[src/rtl/dmem_arbiter.sv]
// dmem_arbiter: shares one data-memory port between the CPU and an external requester (define DMEM_ARB_CPU_PRIO_EN for strict CPU priority)
module dmem_arbiter #(
    parameter int AW        = 32,
    parameter int DW        = 32,
    parameter int MAX_BURST = 4
) (
    input  logic          clk,
    input  logic          rst,
    input  logic          cpu_req,
    input  logic          cpu_we,
    input  logic [AW-1:0] cpu_addr,
    input  logic [DW-1:0] cpu_wdata,
    output logic          cpu_gnt,
    output logic          cpu_rvalid,
    output logic [DW-1:0] cpu_rdata,
    input  logic          ext_req,
    input  logic          ext_we,
    input  logic [AW-1:0] ext_addr,
    input  logic [DW-1:0] ext_wdata,
    output logic          ext_gnt,
    output logic          ext_rvalid,
    output logic [DW-1:0] ext_rdata,
    output logic          mem_we,
    output logic [AW-1:0] mem_addr,
    output logic [DW-1:0] mem_wdata,
    input  logic [DW-1:0] mem_rdata,
    output logic          busy
);
    typedef enum logic [1:0] {IDLE, OWN_CPU, OWN_EXT} state_t;
    state_t state, state_nx;
    logic   gc, ge, rd_pend, rd_ext;
`ifdef DMEM_ARB_CPU_PRIO_EN
    // strict CPU priority; state only remembers the last owner for busy
    always_comb begin
        gc       = cpu_req;
        ge       = ext_req & ~cpu_req;
        state_nx = gc ? OWN_CPU : ge ? OWN_EXT : IDLE;
    end
    // owner register
    always_ff @(posedge clk) begin
        if (!rst) state <= IDLE;
        else      state <= state_nx;
    end
`else
    localparam logic [2:0] MAXC = 3'(MAX_BURST);
    logic [2:0] cnt, cnt_nx;
    logic       own_ext, mine, other;
    assign own_ext = state == OWN_EXT;
    assign mine    = own_ext ? ext_req : cpu_req;
    assign other   = own_ext ? cpu_req : ext_req;
    // burst-limited round robin: owner keeps the port until it idles or hits the burst cap while contended
    always_comb begin
        gc       = 1'b0;
        ge       = 1'b0;
        state_nx = IDLE;
        cnt_nx   = 3'd0;
        if (state == IDLE) begin
            gc = cpu_req;
            ge = ext_req & ~cpu_req;
        end else if (mine && !(other && cnt >= MAXC)) begin
            gc = ~own_ext;
            ge = own_ext;
        end else if (other) begin
            gc = own_ext;
            ge = ~own_ext;
        end
        state_nx = gc ? OWN_CPU : ge ? OWN_EXT : IDLE;
        cnt_nx   = !(gc || ge) ? 3'd0 : (state_nx != state) ? 3'd1 : (cnt >= MAXC) ? MAXC : cnt + 3'd1;
    end
    // owner and burst counter registers
    always_ff @(posedge clk) begin
        if (!rst) begin
            state <= IDLE;
            cnt   <= 3'd0;
        end else begin
            state <= state_nx;
            cnt   <= cnt_nx;
        end
    end
`endif
    // one-entry tag: remembers who issued the read whose data arrives next cycle
    always_ff @(posedge clk) begin
        if (!rst) begin
            rd_pend <= 1'b0;
            rd_ext  <= 1'b0;
        end else begin
            rd_pend <= (gc & ~cpu_we) | (ge & ~ext_we);
            rd_ext  <= ge;
        end
    end
    assign cpu_gnt    = rst & gc;
    assign ext_gnt    = rst & ge;
    assign mem_we     = rst & ((gc & cpu_we) | (ge & ext_we));
    assign mem_addr   = !rst ? '0 : gc ? cpu_addr : ge ? ext_addr : '0;
    assign mem_wdata  = !rst ? '0 : gc ? cpu_wdata : ge ? ext_wdata : '0;
    assign cpu_rvalid = rst & rd_pend & ~rd_ext;
    assign ext_rvalid = rst & rd_pend & rd_ext;
    assign cpu_rdata  = cpu_rvalid ? mem_rdata : '0;
    assign ext_rdata  = ext_rvalid ? mem_rdata : '0;
    assign busy       = rst & ((state != IDLE) | rd_pend);
endmodule

[config.mk]
export PLATFORM = asap7
export DESIGN_NAME = dmem_arbiter
export DESIGN_NICKNAME = d
export VERILOG_FILES = /design/src/rtl/dmem_arbiter.sv
export SDC_FILE = /design/constraint.sdc
export NUM_CORES = 1
export LEC_CHECK = 0
export BUFFER_PORTS_ARGS = -buffer_cell BUFx2_ASAP7_75t_R
export CAP_MARGIN = 5
export CORE_MARGIN = 1
export CORE_UTILIZATION = 30
export CORNER = WC
export CTS_CLUSTER_DIAMETER = 50
export DETAILED_ROUTE_END_ITERATION = 16
export HOLD_SLACK_MARGIN = 10.0
export PLACE_DENSITY = 0.77
export SETUP_SLACK_MARGIN = 2.0
export SLEW_MARGIN = 20
export SYNTH_ARGS = -nofsm -noshare
export SYNTH_HDL_FRONTEND = slang
export SYNTH_SLANG_ARGS = --single-unit
[constraint.sdc]
# times in ps, capacitances in fF
create_clock -name clk -period 380 [get_ports clk]
set_input_delay 19 -clock clk [delete_from_list [all_inputs] [get_ports clk]]
set_output_delay 19 -clock clk [all_outputs]
set_load 3 [all_outputs]
== Word level (Yosys, flattened, before mapping) ==
Cells that the tools add are included.
W data, S select, Z words.
Word-level totals
  register bits after elaboration: 7
  bits in latches: 0
  RAM bits: 0
  ROM bits: 0
  input bits: 166
  output and inout port bits: 134
  logic and storage cells: 61
  memories kept: 0
Cells by class
  add/subtract/negate cells: 1
  multiply operators: 0
  div/mod/pow operators: 0
  magnitude comparators: 1
  eq/ne operators: 2
  shift operators: 0
  mux-type cells: 20
  bitwise gates (word level): 22
  reductions and logical operators: 9
Operators with widths (count)
  $mux W32: 8
  $and A1 B1 Y1: 12
  $mux W1: 9
  $not A1 Y1: 7
  $mux W2: 2
  $reduce_or A4 Y1: 1
  $add A3 B1 Y3 const B: 1
  $ge A3 B3 Y1 const B: 1
  $mux W3: 1
  $or A1 B1 Y1: 3
  $reduce_or A3 Y1: 1
  $eq A2 B2 Y1 const B: 1
  $logic_and A1 B1 Y1: 2
  $logic_not A2 Y1: 1
  $ne A2 B2 Y1: 1
  $reduce_and A2 Y1: 1
  $reduce_bool A2 Y1: 1
  $logic_not A1 Y1: 1
  $logic_or A1 B1 Y1: 1

== Longest topological paths before layout ==
Gate-level depths: netlist of the first run.
  depth after elaboration: 11
  mapped depth: 8
  mapped depth without buffers: 4

== Worst setup path after synthesis of the first run ==
OpenSTA, ideal clock, no wires.
  path kind: flip-flop to output port
  start: reg rd_ext (netlist name)
  end: out mem_wdata[10]
  arrival time: 381.5 ps
  setup slack: -20.5 ps
  stages on the path, launching flop included: 8
  path through: DFFHQNx1 -> INVx2 -> AND3x1 -> OAI21x1 -> BUFx2 -> BUFx2 -> AO32x1 -> BUFx3
RTL lines
  end, declared: RTL line 25  | output logic [DW-1:0] mem_wdata,

== Final worst setup path of the first run ==
  start: reg cnt[2]
  end: out mem_wdata[27]
On the way
  longest elaborated chain between the ends: 9
  elaborated cells on any way between the ends: 11
  classes of those cells: order compare: 1; mux: 7; reduce/logical: 3
RTL lines
  start, declared: RTL line 46  | logic [2:0] cnt, cnt_nx;
  start signal, assigned: RTL line 77  | cnt <= cnt_nx;
  $ge A3 B3 Y1 (*): RTL line 60  | end else if (mine && !(other && cnt >= MAXC)) begin
  $logic_and A1 B1 Y1 (*): RTL line 60
  $logic_not A1 Y1 (*): RTL line 60
  $logic_and A1 B1 Y1 (*): RTL line 60
  $mux W1: RTL line 60
  $mux W1: RTL line 57  | if (state == IDLE) begin
  $mux W32: RTL line 95  | assign mem_wdata = !rst ? '0 : gc ? cpu_wdata : ge ? ext_wdata : '0;
  $mux W32 (*) (2 in series): RTL line 95
Every way passes the cells marked *; elsewhere a longest branch is shown, timed or not.

==> flow_summary.yaml, run 1 <==
status:
  status: "finished, violations left"
  failed_checks: "setup timing"
logic_synthesis:
  ys_seq_area_frac: 0.0652
  postSynthCellCount: 269
  synth_warnings: 1
  synth_area_leaders: "AO32x1, AND2x2, BUFx2"
  synth_top_area_share: 0.291
  ys_seq_elements: 6
  syn-cell-area_um2: 26.8
  async_reset_ff_frac: 0
  avgSynthCellArea_um2: 0.0998
  synth_commonest_cells: "AND2x2, AO32x1, BUFx2"
  ys.flop_type: "DFFHQNx1"
  synth_area_leader_cell: "AO32x1"
  synth_nets: 435
  synth_cell_type_count: 24
grt:
  grtUsageTotal: 0.101
  grt_pass1_vias: 3593
  grt_remaining_overflow: 0
  grt_pass1_wl_mm: 1.77
  grt_max_degree: 50
drt:
  postRouteAntennaNets: 0
  drcViolationCount: 0
  wire_per_inst_um: 2.09
  viasPerCell: 6.61
  vias: 3724
  drtPass1Iterations: 4
  drt-total-wl_mm: 1.17
  drt_iter0_drc: 142
setup_path:
  crit_path_start_kind: "register"
  critPathMaxStageDelay_ps: 98
  path_cells: "NOR2x2 -> OR2x2 -> OA211x2 -> BUFx12f -> AO32x1 -> BUFx3"
  reg2reg_slack_ps: 54
  critical_path_class: "register to output pin"
  cpMaxStageDelayCell: "DFFHQNx1"
  startpoint: "cnt[2]"
  worstReg2RegStart: "cnt[2]"
  worst_ep_arrival_time_ps: 413
  worstPathRequired_ps: 361
  end_kind: "output pin"
  crit_fanout: 37
  crit_family: "compound AO/OA/AOI/OAI gates"
  path_buf_inv: 2
timing:
  fin_crit_sh: 1.14
  fin_tns_setup_ps: -3041
  period_needed_ps: 432
  worst_slew_pin_slew_ps: 91.9
  final.setup.worst_slack_ps: -52.0
  maxSlewViolCount: 0
  setup_viol: 66
  rsz0062_at_grt: "yes"
  hold_ws_ps: 12.6
  timing.fmax_mhz: 2310
  hold_violations: 0
  relSlewSlack: 0.713
  skew_ps: 3.81
final_layout:
  area_growth_pct: 72.5
  diodes: 0
  fin_nets: 663
  drive_above_1_share: 0.810
clock_tree:
  numCtsBuffers: 3
  clk_pin_slew_ps: 21
  cts.path.max_buffers: 2
  clockRootBuffer: "BUFx2"
  cts_tree: "built"
  clock_latency_ps: 53
  htree_levels: 1
  clkSinkCount: 6
power:
  vdd_drop_max_uv: 731
  switching_share: 0.381
  powerDensity_nw_per_um2: 2380
  power.share.clock: 0.104
  pwr-share-seq: 0.146
  p_comb_frac: 0.750
  design_power_total_mw: 0.110
  p_int_mw: 0.0674
  switching_power_mw: 0.0419
  leakagePower_nw: 811
die:
  initial_core_util: 0.311
  core_area_um2: 86.3
  design.die.area_um2: 131
  io_pins: 300
  die_h_um: 11.5
  die_w_um: 11.5
  std_cell_rows: 34
placement:
  place_congestion: 0.633
  dp_hpwl_um: 966
  portBuffers: 299
hold_path:
  hold_class: "input port to register"
  hp-start: "cpu_we"
flow_run:
  max-cap-violations: 0
-- metal layers --
metal,share of wire,track usage,routed length (um)
M3,0.42,0.177,492
M7,0,0,0
M4,0.17,0.0715,196
M5,0.11,0.0672,135
M6,0,0,0
M2,0.30,0.188,349
-- cell usage in the layout (no fill, tap or decap), types with 2 or more instances in the layout --
| cell type | n |
|---|---|
| AND2x2 | 67 |
| AND3x1 | 4 |
| AO211x2 | 2 |
| AO32x1 | 67 |
| BUFx10 | 3 |
| BUFx2 | 244 |
| BUFx3 | 66 |
| BUFx6f | 8 |
| DFFHQNx1 | 6 |
| INVx1 | 7 |
| NAND2x1 | 2 |
| NOR2x1 | 2 |
| OA211x2 | 2 |
| OR4x1 | 2 |
-- through the flow --
stage,area (um^2),instances,worst slack [ps],util
2_1_floorplan,26.9,269,-7.72,-
3_3_place_gp,43.7,554,9.39,0.507
3_5_place_dp,43.7,554,2.80,0.507
4_1_cts,45.7,561,-50.5,0.530
5_1_grt,46.3,563,-68.3,0.537
6_report,46.3,563,-52.0,0.537
-- final cells by class --
class	instances	area, um^2
inverters	8	0.365
clock buffers	3	0.219
fillers	468	39.9
multi-input cells	159	16.6
repair buffers	319	25.4
well taps	68	1.98
flip-flops and latches	6	1.75
-- sequential cells by signal, summed over array words and instances (netlist names) --
signal,flops
rd_ext,1
cnt,3
rd_pend,1
state,1
-- worst reg2reg max path: stages, from the launching register on --
cell and delay, ps:
DFFHQNx1 98, NOR2x2 26, OR2x2 39, OA211x2 63, BUFx6f 42, AO32x1 50
-- kinds of logic (layout without fill, tap and decap cells) --
family | after synthesis | in the layout | share of synthesized area
xor gates and xnor gates | 1 | 1 | 0.00598
AOI/OAI and AO/OA | 75 | 75 | 0.333
and+or+nand+nor | 83 | 83 | 0.275
buffers and inverters | 104 | 330 | 0.321
DFF | 6 | 6 | 0.0652
-- path summary, 6_finish.rpt --
path,end,cells past startpoint
max,mem_wdata[27],6
min,rd_pend,3
max reg2reg,rd_pend,5
min reg2reg,cnt[2],2
-- power by group through the flow --
stage | clock, mW | combinational (mW) | sequential, mW
2_1_floorplan | 0 | 0.0508 | 0.0164
3_3_place_gp | 0 | 0.0752 | 0.0165
3_5_place_dp | 0 | 0.0760 | 0.0165
4_1_cts | 0.0117 | 0.0820 | 0.0161
5_1_grt | 0.0125 | 0.0857 | 0.0161
6_report | 0.0114 | 0.0826 | 0.0161
-- what timing repair did --
item / 4_1_cts / 5_1_grt
setup buffers: 0 / 0
hold buffers: 2 / 0
endpoints found under the hold margin: 2 / 0
gates resized for setup: 81 / 12
cloned: 2 / 2
setup endpoints to repair: 131 / 131
(Power assumes the default switching activity.)
==> run 2, diff against run 1 <==
Settings changed: PLACE_DENSITY 0.77 to 0.89, RECOVER_POWER set to 50, SLEW_MARGIN 20 to 5.
==> flow_summary.yaml, run 2 (synthesis gave the netlist of run 1 again) <==
die:
  design.die.area_um2: 131
  io_pins: 300
  initial_core_util: 0.311
  die_w_um: 11.5
  die_h_um: 11.5
  std_cell_rows: 34
  core_area_um2: 86.3
grt:
  grt_pass1_vias: 3619
  grt_max_degree: 66
  grt_pass1_wl_mm: 1.76
  grtUsageTotal: 0.100
  grt_remaining_overflow: 0
placement:
  dp_hpwl_um: 993
  dpl_cell_area_um2: 43.7
  portBuffers: 299
  place_congestion: 0.605
drt:
  wire_per_inst_um: 2.20
  m3_length_um: 546
  wl_m4_um: 194
  drtPass1Iterations: 4
  vias: 3872
  drcViolationCount: 0
  m2Wirelength_um: 392
  drt-total-wl_mm: 1.28
  drt_iter0_drc: 104
  postRouteAntennaNets: 0
  viasPerCell: 6.69
clock_tree:
  clkSinkCount: 6
  cts.path.max_buffers: 2
  clk_pin_slew_ps: 22
  clock_latency_ps: 54
  clockRootBuffer: "BUFx2"
  numCtsBuffers: 3
  cts_tree: "built"
  htree_levels: 1
final_layout:
  diodes: 0
  area_growth_pct: 79.2
  largest_register_ffs: 3
  final_area_um2: 48.1
  drive_above_1_share: 0.818
  fin_nets: 679
  top_register: "cnt"
  layout_common_cells: "BUFx2, BUFx3, AO32x1"
  final_common_cell: "BUFx2"
setup_path:
  crit_path_start_kind: "register"
  startpoint: "state[0]"
  critical_path_class: "register to output pin"
  worstPathRequired_ps: 361
  crit_fanout: 5
  worstReg2RegStart: "state[0]"
  reg2reg_slack_ps: 26
  end_kind: "output pin"
  worst_ep_arrival_time_ps: 417
timing:
  setup_viol: 99
  timing.fmax_mhz: 2300
  skew_ps: 4.23
  relSlewSlack: 0.621
  final.setup.worst_slack_ps: -55.7
  period_needed_ps: 436
  hold_violations: 0
  maxSlewViolCount: 0
  fin_crit_sh: 1.15
  rsz0062_at_grt: "yes"
  worst_slew_pin_slew_ps: 121
status:
  status: "finished, violations left"
  failed_checks: "setup timing"
power:
  leakagePower_nw: 868
  design_power_total_mw: 0.115
  powerDensity_nw_per_um2: 2390
  vdd_drop_max_uv: 829
hold_path:
  hp-start: "rst"
  hold_class: "input port to register"
flow_run:
  max-cap-violations: 0
-- run 2: cell types whose count changed in the layout (fill, tap and decap cells not counted), sizes merged --
cell   change
BUF       +14
OA211      +2
-- run 2: critical path: stages (launching register included) --
cell	delay (ps)
DFFHQNx1	96
NOR2x2	28
OR2x2	45
OA211x2	72
BUFx3	43
AO32x1	45
BUFx3	34
-- run 2: through the flow --
stage          hold slack (ps)  setup WS (ps)  utilization  setup TNS (ps)  instances
2_1_floorplan             21.9          -7.72            -            -180        269
3_3_place_gp              62.4           7.68        0.507               0        554
3_5_place_dp              62.4          -2.11        0.507           -6.48        554
4_1_cts                   31.3          -52.6        0.530           -3059        562
5_1_grt                   35.7          -63.2        0.558           -4467        579
6_report                  34.1          -55.7        0.558           -3673        579
-- run 2: layout make-up --
cell class                      instances  area (um^2)
Clock buffer                            3        0.219
Sequential cell                         6         1.75
Timing Repair Buffer                  333         27.0
Inverter                                8        0.365
Multi-Input combinational cell        161         16.8
Tap cell                               68         1.98
Fill cell                             464         38.1
-- run 2: final timing paths --
kind	cells past startpoint	end
hold / removal	3	cnt[0]
setup / recovery	6	mem_wdata[1]
setup reg to reg	6	state[0]
hold reg to reg	2	cnt[2]
-- run 2: layer usage --
| layer | vias to the layer above | global-route usage | share of wire |
|---|---|---|---|
| M1 | 1419 | - | - |
| M2 | 1823 | 0.190 | 0.31 |
| M3 | 455 | 0.177 | 0.43 |
| M4 | 175 | 0.0688 | 0.15 |
| M5 | 0 | 0.0625 | 0.11 |
| M6 | 0 | 0 | 0 |
| M7 | - | 0 | 0 |
-- run 2: repair_timing --
item | in CTS | in global routing
pin swaps | 1 | 1
gates resized for setup | 81 | 38
hold buffers | 3 | 0
hold endpoints to repair | 2 | 0
cloned | 1 | 15
setup buffers | 1 | 2
setup endpoints to repair | 131 | 120
-- run 2: power breakdown --
part | internal (mW) | total, mW | switching (mW)
registers | 0.0155 | 0.0161 | 0.000622
logic | 0.0486 | 0.0870 | 0.0376
clock network | 0.00623 | 0.0117 | 0.00549
total | 0.0703 | 0.115 | 0.0437
==> run 3, diff against run 2 <==
Clock period 380 ps to 390 ps, I/O delays scaled along.
==> flow_summary.yaml, run 3 (synthesis gave the netlist of run 1 again) <==
setup_path:
  end_kind: "output pin"
  crit_fanout: 26
  critical_path_class: "register to output pin"
  reg2reg_slack_ps: 60
  worstReg2RegStart: "state[0]"
  worstPathRequired_ps: 371
  worst_ep_arrival_time_ps: 414
  crit_path_start_kind: "register"
  r2r_cells: 5
  r2r-end: "rd_pend"
clock_tree:
  clk_pin_slew_ps: 18
  clockRootBuffer: "BUFx2"
  numCtsBuffers: 3
  cts_tree: "built"
  clock_latency_ps: 53
  clkSinkCount: 6
  cts.path.max_buffers: 2
  htree_levels: 1
drt:
  wl_m4_um: 184
  drtPass1Iterations: 4
  vias: 3642
  drcViolationCount: 0
  postRouteAntennaNets: 0
  viasPerCell: 6.48
  wire_per_inst_um: 2.08
  drt_iter0_drc: 101
  m3_length_um: 485
  drt-total-wl_mm: 1.17
  m2Wirelength_um: 344
timing:
  maxSlewViolCount: 0
  timing.fmax_mhz: 2310
  fin_crit_sh: 1.11
  worst_slew_pin_slew_ps: 85.3
  skew_ps: 4.06
  final.setup.worst_slack_ps: -43.7
  period_needed_ps: 434
  fin_tns_setup_ps: -2495
  hold_violations: 0
  rsz0062_at_grt: "yes"
  relSlewSlack: 0.734
  setup_viol: 66
power:
  leakagePower_nw: 796
  power.share.clock: 0.105
  switching_power_mw: 0.0407
  p_int_mw: 0.0652
  switching_share: 0.382
  powerDensity_nw_per_um2: 2330
  p_comb_frac: 0.748
  pwr-share-seq: 0.147
  vdd_drop_max_uv: 713
hold_path:
  hold_class: "input port to register"
  hp-start: "cpu_we"
  holdPathStages: 3
  worstHoldEndpoint: "rd_pend"
die:
  std_cell_rows: 34
  die_w_um: 11.5
  initial_core_util: 0.311
  die_h_um: 11.5
  design.die.area_um2: 131
  io_pins: 300
  core_area_um2: 86.3
final_layout:
  area_growth_pct: 70.9
  layout_common_cells: "BUFx2, AO32x1, AND2x2"
  top_register: "cnt"
  drive_above_1_share: 0.810
  final_area_um2: 45.9
  final_common_cell: "BUFx2"
  largest_register_ffs: 3
  diodes: 0
  fin_nets: 662
  final_core_util: 0.532
placement:
  preCtsSetupSlack_ps: 9.47
  portBuffers: 299
  dp_hpwl_mm: 1.00
  place_congestion: 0.633
  dpl_cell_area_um2: 43.8
grt:
  grt_pass1_wl_mm: 1.77
  grt_remaining_overflow: 0
  grt_pass1_vias: 3621
  grt_max_degree: 35
  grtUsageTotal: 0.101
status:
  failed_checks: "setup timing"
  status: "finished, violations left"
flow_run:
  max-cap-violations: 0
## run 3: timing repair
item,in CTS,in global routing
setup buffers,2,1
pin swaps,1,0
endpoints found under the hold margin,2,0
cloned,0,1
endpoints found under the setup margin,130,131
resized for setup,70,9
hold buffers,2,0
## run 3: worst max path at each step
| stage | to | slack, ps | from |
|---|---|---|---|
| after detailed placement | mem_wdata[28] | 9 | state[0] |
| after CTS | mem_addr[18] | -43 | state[0] |
| after floorplan | mem_wdata[10] | -1 | rd_ext |
| after global placement | mem_wdata[28] | 11 | state[0] |
| after global routing | mem_addr[18] | -58 | state[0] |
| final | mem_addr[5] | -44 | state[0] |
## run 3: layout make-up
type,count,area [um^2]
Multi-Input combinational cell,159,16.6
Inverter,8,0.365
Clock buffer,3,0.219
Fill cell,448,40.4
Timing Repair Buffer,318,25.0
Sequential cell,6,1.75
Tap cell,68,1.98
## run 3: power groups by stage
stage	Clock, mW	Combinational [mW]	Sequential, mW
2_1_floorplan	0	0.0495	0.0160
3_3_place_gp	0	0.0736	0.0161
3_5_place_dp	0	0.0746	0.0161
4_1_cts	0.0112	0.0794	0.0157
5_1_grt	0.0120	0.0828	0.0157
6_report	0.0112	0.0798	0.0157
## run 3: metrics by stage
step | hold slack [ps] | power (mW) | cells
2_1_floorplan | 22.4 | 0.0655 | 269
3_3_place_gp | 63.6 | 0.0896 | 553
3_5_place_dp | 64.3 | 0.0907 | 553
4_1_cts | 14.1 | 0.106 | 560
5_1_grt | 13.4 | 0.111 | 562
6_report | 13.4 | 0.107 | 562
## run 3: per-layer routing
| metal | part of all wire | track usage |
|---|---|---|
| M2 | 0.29 | 0.182 |
| M6 | 0 | 0 |
| M5 | 0.13 | 0.0709 |
| M3 | 0.42 | 0.179 |
| M4 | 0.16 | 0.0709 |
| M7 | 0 | 0 |
## run 3: critical path, cell delays in order (launching register included)
cell and delay, ps:
DFFHQNx1 96, NOR2x2 27, OR2x2 39, OA211x2 63, BUFx6f 45, AO32x1 52
BUFx3 34
